`src/rtl/mul_div_if.sv`:
```
// ============================================================================
// Module      : mul_div_if
// Description : Command/result bundle between the datapath and mul_div_unit.
// Revision    : 1.0 - initial release
// ============================================================================
`default_nettype none

interface mul_div_if #(
    parameter int N = 32
);
    logic         start;
    logic [1:0]   op;
    logic [N-1:0] a;
    logic [N-1:0] b;
    logic         write_hi;
    logic         write_lo;
    logic [N-1:0] write_data;
    logic [N-1:0] hi;
    logic [N-1:0] lo;
    logic         busy;
    logic         done;
    logic         div_zero;

    modport master (
        output start, op, a, b, write_hi, write_lo, write_data,
        input  hi, lo, busy, done, div_zero
    );

    modport slave (
        input  start, op, a, b, write_hi, write_lo, write_data,
        output hi, lo, busy, done, div_zero
    );
endinterface

`default_nettype wire

```
`src/rtl/mul_div_unit.sv`:
```
// ============================================================================
// Module      : mul_div_unit
// Description : Iterative shift-add multiply / restoring divide with HI/LO.
//               Signed mult/div are built only when MULDIV_SIGNED_EN is defined.
// Revision    : 1.0 - initial release
// ============================================================================
`default_nettype none

module mul_div_unit #(
    parameter int N = 32
) (
    input  logic       clk,
    input  logic       rst,
    mul_div_if.slave   bus
);

    localparam int           CW       = $clog2(N + 1);
    localparam logic [CW-1:0] CNT_LOAD = CW'(N);
    localparam logic [CW-1:0] CNT_ONE  = CW'(1);

    localparam logic [1:0] S_IDLE = 2'd0;
    localparam logic [1:0] S_MUL  = 2'd1;
    localparam logic [1:0] S_DIV  = 2'd2;
    localparam logic [1:0] S_FIN  = 2'd3;

    logic [1:0]     state_q, state_d;
    logic [CW-1:0]  cnt_q, cnt_d;
    logic [2*N-1:0] acc_q, acc_d;
    logic [N-1:0]   opnd_q, opnd_d;
    logic           dz_q, dz_d;
    logic [N-1:0]   hi_q, hi_d;
    logic [N-1:0]   lo_q, lo_d;
    logic           div_zero_q, div_zero_d;

    logic           w_launch;
    logic [N-1:0]   w_a_mag;
    logic [N-1:0]   w_b_mag;
    logic [N:0]     w_mul_sum;
    logic [2*N-1:0] w_mul_next;
    logic [N+1:0]   w_div_diff;
    logic           w_div_ok;
    logic [2*N-1:0] w_div_next;
    logic [2*N-1:0] w_prod_fix;
    logic [N-1:0]   w_quo_fix;
    logic [N-1:0]   w_rem_fix;

    assign w_launch = ((state_q == S_IDLE) || (state_q == S_FIN)) && bus.start;

    // Multiply: acc = {partial, multiplier}; add multiplicand on LSB, shift right.
    assign w_mul_sum  = {1'b0, acc_q[2*N-1:N]} + (acc_q[0] ? {1'b0, opnd_q} : {(N+1){1'b0}});
    assign w_mul_next = {w_mul_sum, acc_q[N-1:1]};

    // Divide: acc = {remainder, dividend/quotient}; shift left, trial subtract.
    assign w_div_diff = {1'b0, acc_q[2*N-1:N-1]} - {2'b00, opnd_q};
    assign w_div_ok   = ~w_div_diff[N+1];
    assign w_div_next = {(w_div_ok ? w_div_diff[N-1:0] : acc_q[2*N-2:N-1]),
                         acc_q[N-2:0], w_div_ok};

`ifdef MULDIV_SIGNED_EN
    logic w_a_neg;
    logic w_b_neg;
    logic neg_res_q;
    logic neg_rem_q;

    assign w_a_neg = bus.op[1] & bus.a[N-1];
    assign w_b_neg = bus.op[1] & bus.b[N-1];
    assign w_a_mag = w_a_neg ? -bus.a : bus.a;
    assign w_b_mag = w_b_neg ? -bus.b : bus.b;

    always_ff @(posedge clk or negedge rst) begin
        if (!rst) begin
            neg_res_q <= 1'b0;
            neg_rem_q <= 1'b0;
        end else if (w_launch) begin
            neg_res_q <= w_a_neg ^ w_b_neg;
            neg_rem_q <= w_a_neg;
        end
    end

    assign w_prod_fix = neg_res_q ? -w_mul_next : w_mul_next;
    assign w_quo_fix  = neg_res_q ? -w_div_next[N-1:0] : w_div_next[N-1:0];
    assign w_rem_fix  = neg_rem_q ? -w_div_next[2*N-1:N] : w_div_next[2*N-1:N];
`else
    logic w_unused_sign;

    assign w_unused_sign = bus.op[1];
    assign w_a_mag       = bus.a;
    assign w_b_mag       = bus.b;
    assign w_prod_fix    = w_mul_next;
    assign w_quo_fix     = w_div_next[N-1:0];
    assign w_rem_fix     = w_div_next[2*N-1:N];
`endif

    always_comb begin
        state_d    = state_q;
        cnt_d      = cnt_q;
        acc_d      = acc_q;
        opnd_d     = opnd_q;
        dz_d       = dz_q;
        hi_d       = hi_q;
        lo_d       = lo_q;
        div_zero_d = 1'b0;

        case (state_q)
            S_IDLE, S_FIN: begin
                state_d = S_IDLE;
                if (bus.start) begin
                    cnt_d = CNT_LOAD;
                    dz_d  = bus.op[0] && (bus.b == '0);
                    if (bus.op[0]) begin
                        state_d = S_DIV;
                        opnd_d  = w_b_mag;
                        // Divide-by-zero pre-loads its fixed result for the next edge.
                        acc_d   = (bus.b == '0) ? {bus.a, {N{1'b1}}} : {{N{1'b0}}, w_a_mag};
                    end else begin
                        state_d = S_MUL;
                        opnd_d  = w_a_mag;
                        acc_d   = {{N{1'b0}}, w_b_mag};
                    end
                end else begin
                    if (bus.write_hi) hi_d = bus.write_data;
                    if (bus.write_lo) lo_d = bus.write_data;
                end
            end
            S_MUL: begin
                acc_d = w_mul_next;
                cnt_d = cnt_q - CNT_ONE;
                if (cnt_q == CNT_ONE) begin
                    hi_d    = w_prod_fix[2*N-1:N];
                    lo_d    = w_prod_fix[N-1:0];
                    state_d = S_FIN;
                end
            end
            S_DIV: begin
                if (dz_q) begin
                    hi_d       = acc_q[2*N-1:N];
                    lo_d       = acc_q[N-1:0];
                    div_zero_d = 1'b1;
                    state_d    = S_FIN;
                end else begin
                    acc_d = w_div_next;
                    cnt_d = cnt_q - CNT_ONE;
                    if (cnt_q == CNT_ONE) begin
                        hi_d    = w_rem_fix;
                        lo_d    = w_quo_fix;
                        state_d = S_FIN;
                    end
                end
            end
            default: state_d = S_IDLE;
        endcase
    end

    always_ff @(posedge clk or negedge rst) begin
        if (!rst) begin
            state_q    <= S_IDLE;
            cnt_q      <= '0;
            acc_q      <= '0;
            opnd_q     <= '0;
            dz_q       <= 1'b0;
            hi_q       <= '0;
            lo_q       <= '0;
            div_zero_q <= 1'b0;
        end else begin
            state_q    <= state_d;
            cnt_q      <= cnt_d;
            acc_q      <= acc_d;
            opnd_q     <= opnd_d;
            dz_q       <= dz_d;
            hi_q       <= hi_d;
            lo_q       <= lo_d;
            div_zero_q <= div_zero_d;
        end
    end

    assign bus.hi       = hi_q;
    assign bus.lo       = lo_q;
    assign bus.busy     = (state_q == S_MUL) || (state_q == S_DIV);
    assign bus.done     = (state_q == S_FIN);
    assign bus.div_zero = div_zero_q;

endmodule

`default_nettype wire

```
`src/flat_wrapper.sv`:
```
// flat-port wrapper written by rule: the top's interface ports become plain ports
module mul_div_unit_flat 
#(
    parameter int N = 32
)
  (clk, rst, bus_start, bus_op, bus_a, bus_b, bus_write_hi, bus_write_lo, bus_write_data, bus_hi, bus_lo, bus_busy, bus_done, bus_div_zero);
  mul_div_if #(.N(N)) bus_i ();
  input  logic clk;
  input  logic rst;
  input wire logic [$bits(bus_i.start)-1:0] bus_start;
  input wire logic [$bits(bus_i.op)-1:0] bus_op;
  input wire logic [$bits(bus_i.a)-1:0] bus_a;
  input wire logic [$bits(bus_i.b)-1:0] bus_b;
  input wire logic [$bits(bus_i.write_hi)-1:0] bus_write_hi;
  input wire logic [$bits(bus_i.write_lo)-1:0] bus_write_lo;
  input wire logic [$bits(bus_i.write_data)-1:0] bus_write_data;
  output wire logic [$bits(bus_i.hi)-1:0] bus_hi;
  output wire logic [$bits(bus_i.lo)-1:0] bus_lo;
  output wire logic [$bits(bus_i.busy)-1:0] bus_busy;
  output wire logic [$bits(bus_i.done)-1:0] bus_done;
  output wire logic [$bits(bus_i.div_zero)-1:0] bus_div_zero;
  assign bus_i.start = bus_start;
  assign bus_i.op = bus_op;
  assign bus_i.a = bus_a;
  assign bus_i.b = bus_b;
  assign bus_i.write_hi = bus_write_hi;
  assign bus_i.write_lo = bus_write_lo;
  assign bus_i.write_data = bus_write_data;
  assign bus_hi = bus_i.hi;
  assign bus_lo = bus_i.lo;
  assign bus_busy = bus_i.busy;
  assign bus_done = bus_i.done;
  assign bus_div_zero = bus_i.div_zero;
  mul_div_unit #(.N(N)) u_core (.clk(clk), .rst(rst), .bus(bus_i));
endmodule
```
`config.mk`:
```
export PLATFORM = ihp-sg13g2
export DESIGN_NAME = mul_div_unit_flat
export DESIGN_NICKNAME = d
export VERILOG_FILES = /design/src/rtl/mul_div_if.sv /design/src/rtl/mul_div_unit.sv /design/src/flat_wrapper.sv
export SDC_FILE = /design/constraint.sdc
export NUM_CORES = 1
export LEC_CHECK = 0
export BUFFER_PORTS_ARGS = -buffer_cell sg13g2_buf_2
export CAP_MARGIN = 20
export CORE_MARGIN = 24
export CORE_UTILIZATION = 24
export DETAILED_ROUTE_END_ITERATION = 10
export GPL_TIMING_DRIVEN = 0
export PLACE_DENSITY = 0.4
export SLEW_MARGIN = 20
export SYNTH_ARGS = -nofsm -noshare
export SYNTH_HDL_FRONTEND = slang
export SYNTH_SLANG_ARGS = --single-unit
```
`constraint.sdc`:
```
create_clock -name clk -period 3.8 [get_ports clk]
set_input_delay 0 -clock clk [delete_from_list [all_inputs] [get_ports clk]]
set_output_delay 0 -clock clk [all_outputs]
set_load 0.1 [all_outputs]
```
Yosys cells after proc, flatten, opt, wreduce, memory -nomap -nowiden
Index checks and enable logic that the tools add are counted.

word-level totals
  logic and storage cells = 62
  output and inout bits = 67
  bits in registers = 170
  input bits = 103

operators by class
  $add $sub $neg = 3
  reduce and logical (&&, ||, !) cells = 9
  equality and inequality tests = 11
  bitwise operators = 1
  muxes and demuxes = 30

operators by type and width
  cell                 number
  $mux 32              13
  $mux 64              4
  $pmux 32 s3          2
  $pmux 64 s3          1
  $sub 33x32->34       1
  $add 32x33->33       1
  $logic_not 32->1     1
  $pmux 6 s3           1
  $mux 6               2
  $ne 2x2->1 const B   5
  $mux 2               4
  $reduce_and 4->1     2
  $eq 6x1->1 const B   1
  $pmux 2 s3           1
  $sub 6x1->6 const B  1
  $eq 2x2->1 const B   2
  $reduce_and 2->1     2
  $ne 3x1->1 const B   1
  $eq 2x1->1 const B   1
  $logic_not 2->1      1
  $mux 1               2
  $ne 2x1->1 const B   1
  $reduce_or 2->1      1
  $logic_and 1x1->1    1
  other kinds (2)      2

Logic depth before layout (Yosys ltp)
Gate-level depths: netlist of the first run.

  word-level depth = 5
  depth in mapped cells = 19
  depth with buffers taken out = 12

Worst setup path before layout of the first run
OpenSTA, ideal clock, no wires.

  path kind = register to register
  start point = reg u_core.opnd_q[0]
  end point = reg u_core.hi_q[17], in the netlist u_core.bus.hi[17]
  period minus slack after synthesis = 2.277 ns
  buffers on the path = 7
  slack = 1.523 ns
  library setup time = 0.123 ns
  arrival = 2.154 ns
  data required time = 3.677 ns
  cell stages (with the launch flop) = 20
  cells stage by stage = dfrbpq_1 -> buf_16 -> nor2b_2 -> a221oi_1 -> o21ai_1 -> buf_1 -> nand2_2 -> a221oi_1 -> buf_8 -> a22oi_1 -> buf_8 -> a221oi_1 -> buf_4 -> or2_2 -> buf_8 -> buf_16 -> nor2_1 -> mux2_2 -> nor4_2 -> nand3b_1

between the ends
  word-level cells in the longest chain between the ends = 5
  elaborated cells between the ends (all ways) = 8
  those cells by class = add/sub: 2; mux: 6

ends and longest elaborated chain
  element                   RTL line             RTL
  start: declaration        mul_div_unit.sv:29   logic [N-1:0] opnd_q, opnd_d;
  start signal: assignment  mul_div_unit.sv:168  opnd_q <= opnd_d;
  $sub 33x32->34            mul_div_unit.sv:54   assign w_div_diff = {1'b0, acc_q[2*N-1:N-1]} - {2'b00, opnd_q};
  $mux 32                   mul_div_unit.sv:56   assign w_div_next = {(w_div_ok ? w_div_diff[N-1:0] : acc_q[2*N-2:N-1]),
  $mux 32                   mul_div_unit.sv:143  if (cnt_q == CNT_ONE) begin
  $mux 32                   mul_div_unit.sv:135  if (dz_q) begin
  $pmux 32 s3 *             mul_div_unit.sv:104  case (state_q)
  end signal: assignment    mul_div_unit.sv:170  hi_q <= hi_d;
  end: declaration          mul_div_unit.sv:31   logic [N-1:0] hi_q, hi_d;

Mark *: on every way between the ends. The rest lies on a longest branch, timed or not. The select of a mux whose other input is x is not followed.
A chain may end at the register's enable or synchronous reset.

Worst setup path after layout of the first run
  start point = reg u_core.acc_q[32]
  end point = reg u_core.acc_q[52]

between the ends
  word-level cells in the longest chain between the ends = 4
  elaborated cells between the ends (all ways) = 5
  those cells by class = add/sub: 2; mux: 3

ends and longest elaborated chain
  element                   RTL line             RTL
  start: declaration        mul_div_unit.sv:28   logic [2*N-1:0] acc_q, acc_d;
  start signal: assignment  mul_div_unit.sv:158  acc_q <= '0;
  start signal: assignment  mul_div_unit.sv:167  acc_q <= acc_d;
  $sub 33x32->34            mul_div_unit.sv:54
  $mux 32                   mul_div_unit.sv:56
  $mux 64                   mul_div_unit.sv:135
  $pmux 64 s3 *             mul_div_unit.sv:104

Marks and branches as above.

==> impl_metrics.yaml, run 1 <==
die:
  fp-row-count: 92
  taps: 0
  coreArea_um2: 123000
  die_width_um: 400
  die_area_um2: 160000
  io_pins: 170
  start_util_pct: 24.3
  fp.dieH_um: 400
final_layout:
  drive_above_1_share_pct: 11.2
  finish.utilization_pct: 29.6
  antenna_cells: 0
  fin_area_um2: 36300
  area_growth_pct: 21.8
  instances_no_fill: 2876
  fin_nets: 2971
synth:
  ys_ff_latch: 170
  syn_nets: 2471
  synth_flop_cell: "dfrbpq_1"
  syn_inst: 2368
  yosysMostFrequentCell: "o21ai_1"
  ys_warn_count: 1
  yosysSeqAreaShare_pct: 27.9
  synth_area_um2: 29800
  ys_types: 41
  syn_area_per_cell_um2: 12.6
  synth.largest_area_cell: "dfrbpq_1"
  netlist_top_cells_count: "o21ai_1, nor2_1, a21oi_1, nand2_1, buf_1"
  synth_top_area_share_pct: 27.9
  netlist_top_cells_area: "dfrbpq_1, o21ai_1, a21oi_1"
global_routing:
  antenna_found_initial: 0
  grt_max_degree: 17
  grt_pass1_vias: 19400
  grt_pass1_wl_mm: 182
  grt_usage_pct: 10.8
  grt_remaining_overflow: 0
placed_design:
  dpl.cell_count: 2751
  port_buffers: 166
  gp_congestion: 0.577
  placed_area_um2: 32900
  place_ws_ns: -0.909
  post-dp-hpwl_mm: 114
worst_setup_path:
  cp-endpoint: "u_core.acc_q[52]$_DFFE_PN0P_"
  cpMaxStageDelayCell: "a221oi_1"
  crit_path_end_kind: "flop"
  start_kind: "flop"
  required_ns: 3.93
  reg2reg_from: "u_core.acc_q[32]$_DFFE_PN0P_"
  worstPathArrival_ns: 3.75
  r2r_cells: 20
  worstSetupPathType: "reg -> reg"
  cp_max_fo: 8
  worstPathCellList: "buf_8 -> buf_1 -> nand2b_1 -> a221oi_1 -> o21ai_1 -> nand2_2 -> a221oi_1 -> buf_8 -> a22oi_1 -> buf_8 -> a221oi_1 -> buf_4 -> or2_2 -> buf_8 -> buf_16 -> buf_1 -> nor3_2 -> xnor2_1 -> a221oi_1 -> o21ai_1"
  slowest_delay_ns: 0.36
  ff2ff_setup_slack_ns: 0.19
  startpoint: "u_core.acc_q[32]$_DFFE_PN0P_"
  r2r_end: "u_core.acc_q[52]$_DFFE_PN0P_"
sta:
  finalClockSkew_ns: 0.0524
  final.setup.worst_slack_ns: 0.185
  maxSlewViolCount: 0
  min_period_over_period_pct: 95.1
  worst_slew_pin_slew_ns: 0.505
  final-hold-violation-count: 0
  fin_crit_ns: 3.61
  slew_headroom_pct: 79.9
  setup_viol: 0
  drv_fanout: 1
  rsz0062_at_grt: "no"
  max_freq_mhz: 277
clock_tree:
  cts-htree-levels: 5
  cts.clk_slew.worst_paths_ns: 0.02
  cts-root-buf: "buf_16"
  clockBufferDepth: 3
  cts.sinks: 170
  clk_latency_ns: 0.34
  cts_tree: "built"
  numCtsBuffers: 49
  cts_setup_buffers: 0
power:
  power_w: 0.0176
  power.density_nw_per_um2: 485
  p_leak_nw: 5550
  ir_drop_mv: 16.2
route:
  vias: 20100
  first_pass_iters: 5
  antenna_left: 0
  drt-wirelength-per-cell_um: 47.3
  vias_per_cell: 6.98
  drt_iter0_drc: 1726
  totalWireLength_mm: 136
  drc: 0
flow_run:
  drv_cap: 0
status:
  status: "complete, but fails checks"
  violations: "fanout limit"
worst_hold_path:
  min_path_type: "in -> reg"
report_power, final:
part | total [W] | internal, W | switching [W]
combinational | 0.0111 | 0.00350 | 0.00755
clock | 0.00271 | 0.00188 | 0.000824
sequential | 0.00386 | 0.00365 | 0.000206
total | 0.0176 | 0.00903 | 0.00858
critical path: cells and delay by family (launching register included):
family                 cells  cell delay [ns]
flip-flops                 1             0.18
AO/OA/AOI/OAI              7             1.37
buffers and inverters      8             1.17
AND/OR/NAND/NOR            4             0.51
XOR/XNOR                   1             0.20
area by class of cell:
type | count | area, µm²
multi-input combinational | 1828 | 18400
timing repair buffer | 449 | 4190
clock inverter | 10 | 54.4
inverter | 72 | 399
fill | 8530 | 86200
sequential | 170 | 8330
buffer | 298 | 2670
clock buffer | 49 | 2220
layout by cell type (no fill, tap or decap), types with 9 or more instances in the layout:
cell type	instances
buf_1	426
o21ai_1	264
nor2_1	249
a21oi_1	238
nand2_1	225
buf_2	217
dfrbpq_1	170
mux2_1	105
a221oi_1	96
xnor2_1	87
and2_1	83
inv_1	80
nand2b_1	72
a22oi_1	66
dlygate4sd3_1	66
nand3_1	57
nor3_1	51
buf_16	51
nor4_1	35
nor2b_1	33
a21o_1	32
nand4_1	28
buf_4	24
or2_1	23
xor2_1	20
and3_1	18
buf_8	12
nand3b_1	10
or3_1	9
what timing repair did:
item,CTS,global route
hold buffers,48,18
endpoints found under the hold margin,46,18
resized for setup,12,4
pin swaps,1,1
endpoints found under the setup margin,32,14
registers in the layout, indices dropped and copies added (netlist names):
| name | count |
|---|---|
| u_core.acc_q | 64 |
| u_core.bus.lo | 32 |
| u_core.state_q | 2 |
| u_core.bus.hi | 32 |
| u_core.bus.div_zero | 1 |
| u_core.cnt_q | 6 |
| u_core.opnd_q | 32 |
| u_core.dz_q | 1 |
per-layer routing:
layer	wire length (µm)	GRT usage, %
Metal2	58200	22.6
Metal3	68000	19.6
Metal4	7900	0.677
Metal5	1860	0.398
cell families after synthesis:
kind of cell | after synthesis | synth area share (%)
AND/OR/NAND/NOR | 917 | 26.3
AO/OA/AOI/OAI | 698 | 23.8
buffers and inverters | 370 | 10.3
flip-flops | 170 | 27.9
XOR/XNOR | 107 | 5.21
multiplexers | 106 | 6.46
through the flow:
stage | TNS [ns] | hold WS [ns]
after floorplan | 0 | 0.0970
after global placement | 0 | 0.248
after detailed placement | -18.26 | 0.259
after CTS | 0 | 0.000788
after global routing | 0 | 0.00139
final | 0 | 0.0377
worst min path at each step:
| stage | slack (ns) | to | from | depth (start not counted) |
|---|---|---|---|---|
| floorplan | 0.1 | u_core.acc_q[0]$_DFFE_PN0P_ | rst | 0 |
| global placement | 0.25 | u_core.acc_q[58]$_DFFE_PN0P_ | bus_a[26] | 3 |
| detailed placement | 0.26 | u_core.acc_q[58]$_DFFE_PN0P_ | bus_a[26] | 3 |
| CTS | 0.0008 | u_core.bus.lo[20]$_DFFE_PN0P_ | bus_write_data[20] | 5 |
| global route | 0.001 | u_core.bus.lo[15]$_DFFE_PN0P_ | bus_write_data[15] | 5 |
| finish | 0.04 | u_core.opnd_q[21]$_DFFE_PN0P_ | bus_a[21] | 3 |
Note: power is estimated with default switching activity, not from simulation.
==> run 2, diff against run 1 <==
--- a/config.mk
+++ b/config.mk
@@ -8,10 +8,10 @@
 export BUFFER_PORTS_ARGS = -buffer_cell sg13g2_buf_2
 export CAP_MARGIN = 20
 export CORE_MARGIN = 24
-export CORE_UTILIZATION = 24
+export CORE_UTILIZATION = 35
 export DETAILED_ROUTE_END_ITERATION = 10
 export GPL_TIMING_DRIVEN = 0
-export PLACE_DENSITY = 0.4
+export PLACE_DENSITY = 0.53
 export SLEW_MARGIN = 20
 export SYNTH_ARGS = -nofsm -noshare
 export SYNTH_HDL_FRONTEND = slang
==> run 2 against run 1 <==
Compared with the run above:
- the run still ends with fanout limit unresolved
- maximum frequency about the same
- combinational power hardly changed
- hold slack got worse by 0.0089 ns
- critical path type unchanged
- largest cell class unchanged
==> impl_metrics.yaml, run 2 (synthesis results as in run 1) <==
status:
  status: "complete, but fails checks"
  violations: "fanout limit"
power:
  p_leak_nw: 3150
  power.density_nw_per_um2: 480
  ir_drop_mv: 15.5
  power_w: 0.0174
final_layout:
  fillCellCount: 5363
  regMostFlops: "u_core.acc_q"
  area_growth_pct: 21.8
  fin_nets: 2974
  drive_above_1_share_pct: 11.1
  antenna_cells: 0
  largest_reg_flops: 64
  final_cell_mix: "buf_1, o21ai_1, nor2_1, a21oi_1, nand2_1"
  fin_area_um2: 36300
  final_common_cell: "buf_1"
clock_tree:
  clockBufferDepth: 3
  cts-htree-levels: 5
  cts.sinks: 170
  clk_latency_ns: 0.31
  numCtsBuffers: 49
  cts_setup_buffers: 0
  cts-root-buf: "buf_16"
  cts.clk_slew.worst_paths_ns: 0.02
  cts_tree: "built"
placed_design:
  gp_congestion: 0.544
  place_ws_ns: -0.514
  post-dp-hpwl_mm: 104
  placed_area_um2: 32900
  port_buffers: 166
worst_hold_path:
  min_from: "bus_a[20]"
  min_path_type: "in -> reg"
  min_to: "u_core.acc_q[52]$_DFFE_PN0P_"
  hold_depth: 3
global_routing:
  grt_pass1_wl_mm: 174
  grt_usage_pct: 13.9
  grt_max_degree: 17
  antenna_found_initial: 0
  grt_pass1_vias: 19600
  grt_remaining_overflow: 0
worst_setup_path:
  worstPathArrival_ns: 3.77
  start_kind: "flop"
  slowest_delay_ns: 0.35
  worstPathCellList: "buf_8 -> buf_1 -> nand2b_1 -> a221oi_1 -> o21ai_1 -> nand2_2 -> a221oi_1 -> buf_8 -> a221oi_1 -> nor4_2 -> nor2_2 -> buf_8 -> buf_1 -> nand3_1 -> xnor2_1 -> a221oi_1 -> a21oi_1"
  ff2ff_setup_slack_ns: 0.19
  r2r_cells: 17
  reg2reg_from: "u_core.acc_q[32]$_DFFE_PN0P_"
  crit_path_end_kind: "flop"
  worstSetupPathType: "reg -> reg"
  cp_max_fo: 8
  r2r_end: "u_core.bus.hi[12]$_DFFE_PN0P_"
  path_common_cell: "a221oi_1"
  required_ns: 3.96
  cpMaxStageDelayCell: "buf_1"
sta:
  final-hold-violation-count: 0
  drv_fanout: 1
  min_period_over_period_pct: 95.0
  tns_ns: 0
  maxSlewViolCount: 0
  fin_crit_ns: 3.61
  setup_viol: 0
  worst_slew_pin_slew_ns: 0.497
  slew_headroom_pct: 80.2
  max_freq_mhz: 277
  final.setup.worst_slack_ns: 0.189
  rsz0062_at_grt: "no"
  whs_ns: 0.0288
  finalClockSkew_ns: 0.0106
die:
  coreArea_um2: 83700
  io_pins: 170
  die_width_um: 340
  taps: 0
  die_area_um2: 115000
  start_util_pct: 35.6
  fp-row-count: 76
  fp.dieH_um: 340
route:
  drc: 0
  totalWireLength_mm: 126
  first_pass_iters: 5
  drt_iter0_drc: 2156
  antenna_left: 0
  drt-wirelength-per-cell_um: 43.8
  vias_per_cell: 7.16
  vias: 20600
flow_run:
  drv_cap: 0
run 2: critical path, delay by kind of cell (launching register included):
family / cells / cell delay, ns
buf+inv: 5 / 0.93
flops: 1 / 0.18
simple gates: 5 / 0.80
compound gates: 6 / 1.39
xor+xnor: 1 / 0.15
run 2: final cells by class:
class / instances / area [µm²] / area share, %
buffer: 298 / 2670 / 7.34
clock buffer: 49 / 2220 / 6.12
clock inverter: 10 / 54.4 / 0.150
inverter: 72 / 399 / 1.10
multi-input combinational: 1828 / 18400 / 50.8
sequential: 170 / 8330 / 22.9
timing repair buffer: 452 / 4210 / 11.6
run 2: repair_timing:
| action | CTS | global route |
|---|---|---|
| gates resized for setup | 9 | 3 |
| hold endpoints to repair | 56 | 8 |
| gates cloned | 0 | 0 |
| setup endpoints to repair | 22 | 15 |
| hold buffers | 58 | 9 |
run 2: through the flow:
| step | instances | utilization (%) |
|---|---|---|
| global placement | 2534 | 37.4 |
| finish | 2879 | 43.4 |
| detailed placement | 2753 | 39.3 |
| floorplan | 2368 | - |
| global route | 2879 | 43.4 |
| CTS | 2870 | 43.2 |
run 2: worst max-delay path by stage:
stage	start	end	slack, ns	cells after the start
2_1_floorplan	u_core.opnd_q[0]$_DFFE_PN0P_	u_core.bus.hi[17]$_DFFE_PN0P_	1.52	19
3_3_place_gp	u_core.acc_q[0]$_DFFE_PN0P_	u_core.bus.hi[18]$_DFFE_PN0P_	0.61	13
3_5_place_dp	u_core.acc_q[0]$_DFFE_PN0P_	u_core.bus.hi[18]$_DFFE_PN0P_	-0.51	20
4_1_cts	u_core.acc_q[0]$_DFFE_PN0P_	u_core.bus.hi[8]$_DFFE_PN0P_	0.02	21
5_1_grt	u_core.acc_q[0]$_DFFE_PN0P_	u_core.bus.hi[8]$_DFFE_PN0P_	0.02	21
6_report	u_core.acc_q[32]$_DFFE_PN0P_	u_core.bus.hi[12]$_DFFE_PN0P_	0.19	17
run 2: power breakdown:
group / total, W / internal [W] / switching, W
clock network: 0.00269 / 0.00188 / 0.000812
registers: 0.00387 / 0.00365 / 0.000214
logic: 0.0109 / 0.00350 / 0.00737
run 2: per-layer routing:
layer   track usage, %  wire (µm)  up-vias
Metal5           0.569       1930        -
Metal4            2.00      12300       95
Metal3            23.6      58800     1362
Metal2            30.2      53000     9801
Metal1               -          -     9367
==> run 3, diff against run 2 <==
--- a/config.mk
+++ b/config.mk
@@ -7,7 +7,6 @@
 export LEC_CHECK = 0
 export BUFFER_PORTS_ARGS = -buffer_cell sg13g2_buf_2
 export CAP_MARGIN = 20
-export CORE_MARGIN = 24
 export CORE_UTILIZATION = 35
 export DETAILED_ROUTE_END_ITERATION = 10
 export GPL_TIMING_DRIVEN = 0
==> run 3 against run 2 <==
Compared with the run above:
- the run still ends with fanout limit unresolved
- flip-flop and latch count is the same
- clock skew is 0.012 ns higher
- cell count decreased by 0.31%
- power fell by 0.50%
==> impl_metrics.yaml, run 3 (synthesis results as in run 1) <==
final_layout:
  largest_reg_flops: 64
  fin_nets: 2965
  instances_no_fill: 2870
  final_cell_mix: "buf_1, o21ai_1, nor2_1, a21oi_1, nand2_1"
  area_growth_pct: 21.3
  regMostFlops: "u_core.acc_q"
  antenna_cells: 0
  final_common_cell: "buf_1"
  drive_above_1_share_pct: 11.2
worst_setup_path:
  worstSetupPathType: "reg -> reg"
  cp_max_fo: 8
  reg2reg_from: "u_core.acc_q[0]$_DFFE_PN0P_"
  crit_path_end_kind: "flop"
  ff2ff_setup_slack_ns: 0.25
  required_ns: 3.98
  worstPathArrival_ns: 3.72
  startpoint: "u_core.acc_q[0]$_DFFE_PN0P_"
  start_kind: "flop"
power:
  switching_share_pct: 48.0
  p_leak_nw: 3150
  p_seq_share_pct: 22.3
  internal-power_w: 0.00902
  clockPowerShare_pct: 15.4
  power.density_nw_per_um2: 479
  p_switching_w: 0.00832
  ir_drop_mv: 12.3
  p_comb_share_pct: 62.3
die:
  fp-row-count: 76
  die_width_um: 327
  io_pins: 170
  taps: 0
  coreArea_um2: 83700
  die_area_um2: 107000
  start_util_pct: 35.6
  fp.dieH_um: 327
clock_tree:
  cts-htree-levels: 5
  numCtsBuffers: 49
  cts_tree: "built"
  cts-root-buf: "buf_16"
  clockBufferDepth: 3
  cts.sinks: 170
  cts.clk_slew.worst_paths_ns: 0.02
  clk_latency_ns: 0.32
status:
  violations: "fanout limit"
  status: "complete, but fails checks"
sta:
  slew_headroom_pct: 77.3
  fin_crit_ns: 3.55
  maxSlewViolCount: 0
  min_period_over_period_pct: 93.4
  drv_fanout: 1
  max_freq_mhz: 282
  finalClockSkew_ns: 0.0230
  setup_viol: 0
  tns_ns: 0
  rsz0062_at_grt: "no"
  worst_slew_pin_slew_ns: 0.568
  final-hold-violation-count: 0
placed_design:
  gp_congestion: 0.541
  port_buffers: 166
  post-dp-hpwl_mm: 102
  dpl.cell_count: 2753
route:
  drc: 0
  vias_per_cell: 7.13
  totalWireLength_mm: 124
  drt-wirelength-per-cell_um: 43.2
  drt_iter0_drc: 2075
  antenna_left: 0
  first_pass_iters: 7
  vias: 20500
  wl_metal2_mm: 51.8
  wl_metal4_mm: 13.0
  routed-wl-metal3_mm: 57.3
worst_hold_path:
  min_from: "bus_b[21]"
  min_path_type: "in -> reg"
global_routing:
  grt_remaining_overflow: 0
  grt_usage_pct: 14.9
  antenna_found_initial: 0
  grt_pass1_wl_mm: 171
  grt_pass1_vias: 19200
  grt_max_degree: 17
flow_run:
  drv_cap: 0
==> run 3: changes by cell type in the layout (fill, tap and decap cells not counted), sizes merged <==
cell         change
dlygate4sd3      -9
==> run 3: through the flow <==
step | util (%) | total power, W | worst slack, ns | area [µm²] | hold WS, ns
2_1_floorplan | - | 0.0108 | 1.52 | 29800 | 0.0970
3_3_place_gp | 37.4 | 0.0136 | 0.701 | 31300 | 0.257
3_5_place_dp | 39.3 | 0.0143 | -0.350 | 32900 | 0.260
4_1_cts | 43.2 | 0.0171 | 0.116 | 36100 | 0.000226
5_1_grt | 43.2 | 0.0182 | 0.0761 | 36200 | 0.00768
6_report | 43.2 | 0.0173 | 0.252 | 36200 | 0.0333
==> run 3: cell type report <==
cell class / count / area, µm²
fill: 5407 / 47500
clock inverter: 10 / 54.4
clock buffer: 49 / 2220
multi-input combinational: 1828 / 18400
sequential: 170 / 8330
buffer: 298 / 2660
timing repair buffer: 443 / 4060
inverter: 72 / 399
==> run 3: repair_timing <==
| action | in CTS | in global routing |
|---|---|---|
| setup buffers | 0 | 0 |
| hold buffers | 57 | 1 |
| resized for setup | 6 | 5 |
| pin swaps | 0 | 0 |
| hold endpoints to repair | 57 | 1 |
| endpoints found under the setup margin | 21 | 20 |
==> run 3: path summary, 6_finish.rpt <==
check                                                      to  cells past startpoint
worst max-delay path             u_core.bus.hi[8]$_DFFE_PN0P_                     21
worst min-delay path            u_core.opnd_q[21]$_DFFE_PN0P_                      4
worst max register to register   u_core.bus.hi[8]$_DFFE_PN0P_                     21
worst min register to register   u_core.bus.hi[8]$_DFFE_PN0P_                      2
max in group asynchronous        u_core.acc_q[14]$_DFFE_PN0P_                      6
min in group asynchronous       u_core.opnd_q[30]$_DFFE_PN0P_                      3
==> run 3: power groups by stage <==
stage	sequential, W	combinational, W	clock, W
2_1_floorplan	0.00494	0.00587	0
3_5_place_dp	0.00389	0.0104	0
5_1_grt	0.00392	0.0115	0.00276
6_report	0.00387	0.0108	0.00267
3_3_place_gp	0.00389	0.00971	0
4_1_cts	0.00387	0.0105	0.00267
==> run 3: critical path, cell delays in order, from the launching register on <==
cell	delay, ns
dfrbpq_1	0.19
buf_8	0.10
buf_4	0.10
buf_1	0.22
buf_4	0.19
buf_2	0.16
buf_2	0.12
buf_2	0.16
buf_1	0.15
buf_2	0.17
buf_1	0.13
buf_2	0.19
buf_2	0.13
buf_1	0.22
buf_1	0.23
buf_2	0.23
nand2_1	0.08
mux2_1	0.14
xnor2_1	0.12
o21ai_1	0.08
nor3_1	0.23
a21oi_1	0.07
==> run 3: layer usage <==
layer	share of wire (%)	global-route usage, %	up-vias
Metal1	-	-	9348
Metal2	42	32.9	9640
Metal3	46	24.8	1368
Metal4	11	2.04	100
Metal5	1.5	0.655	-
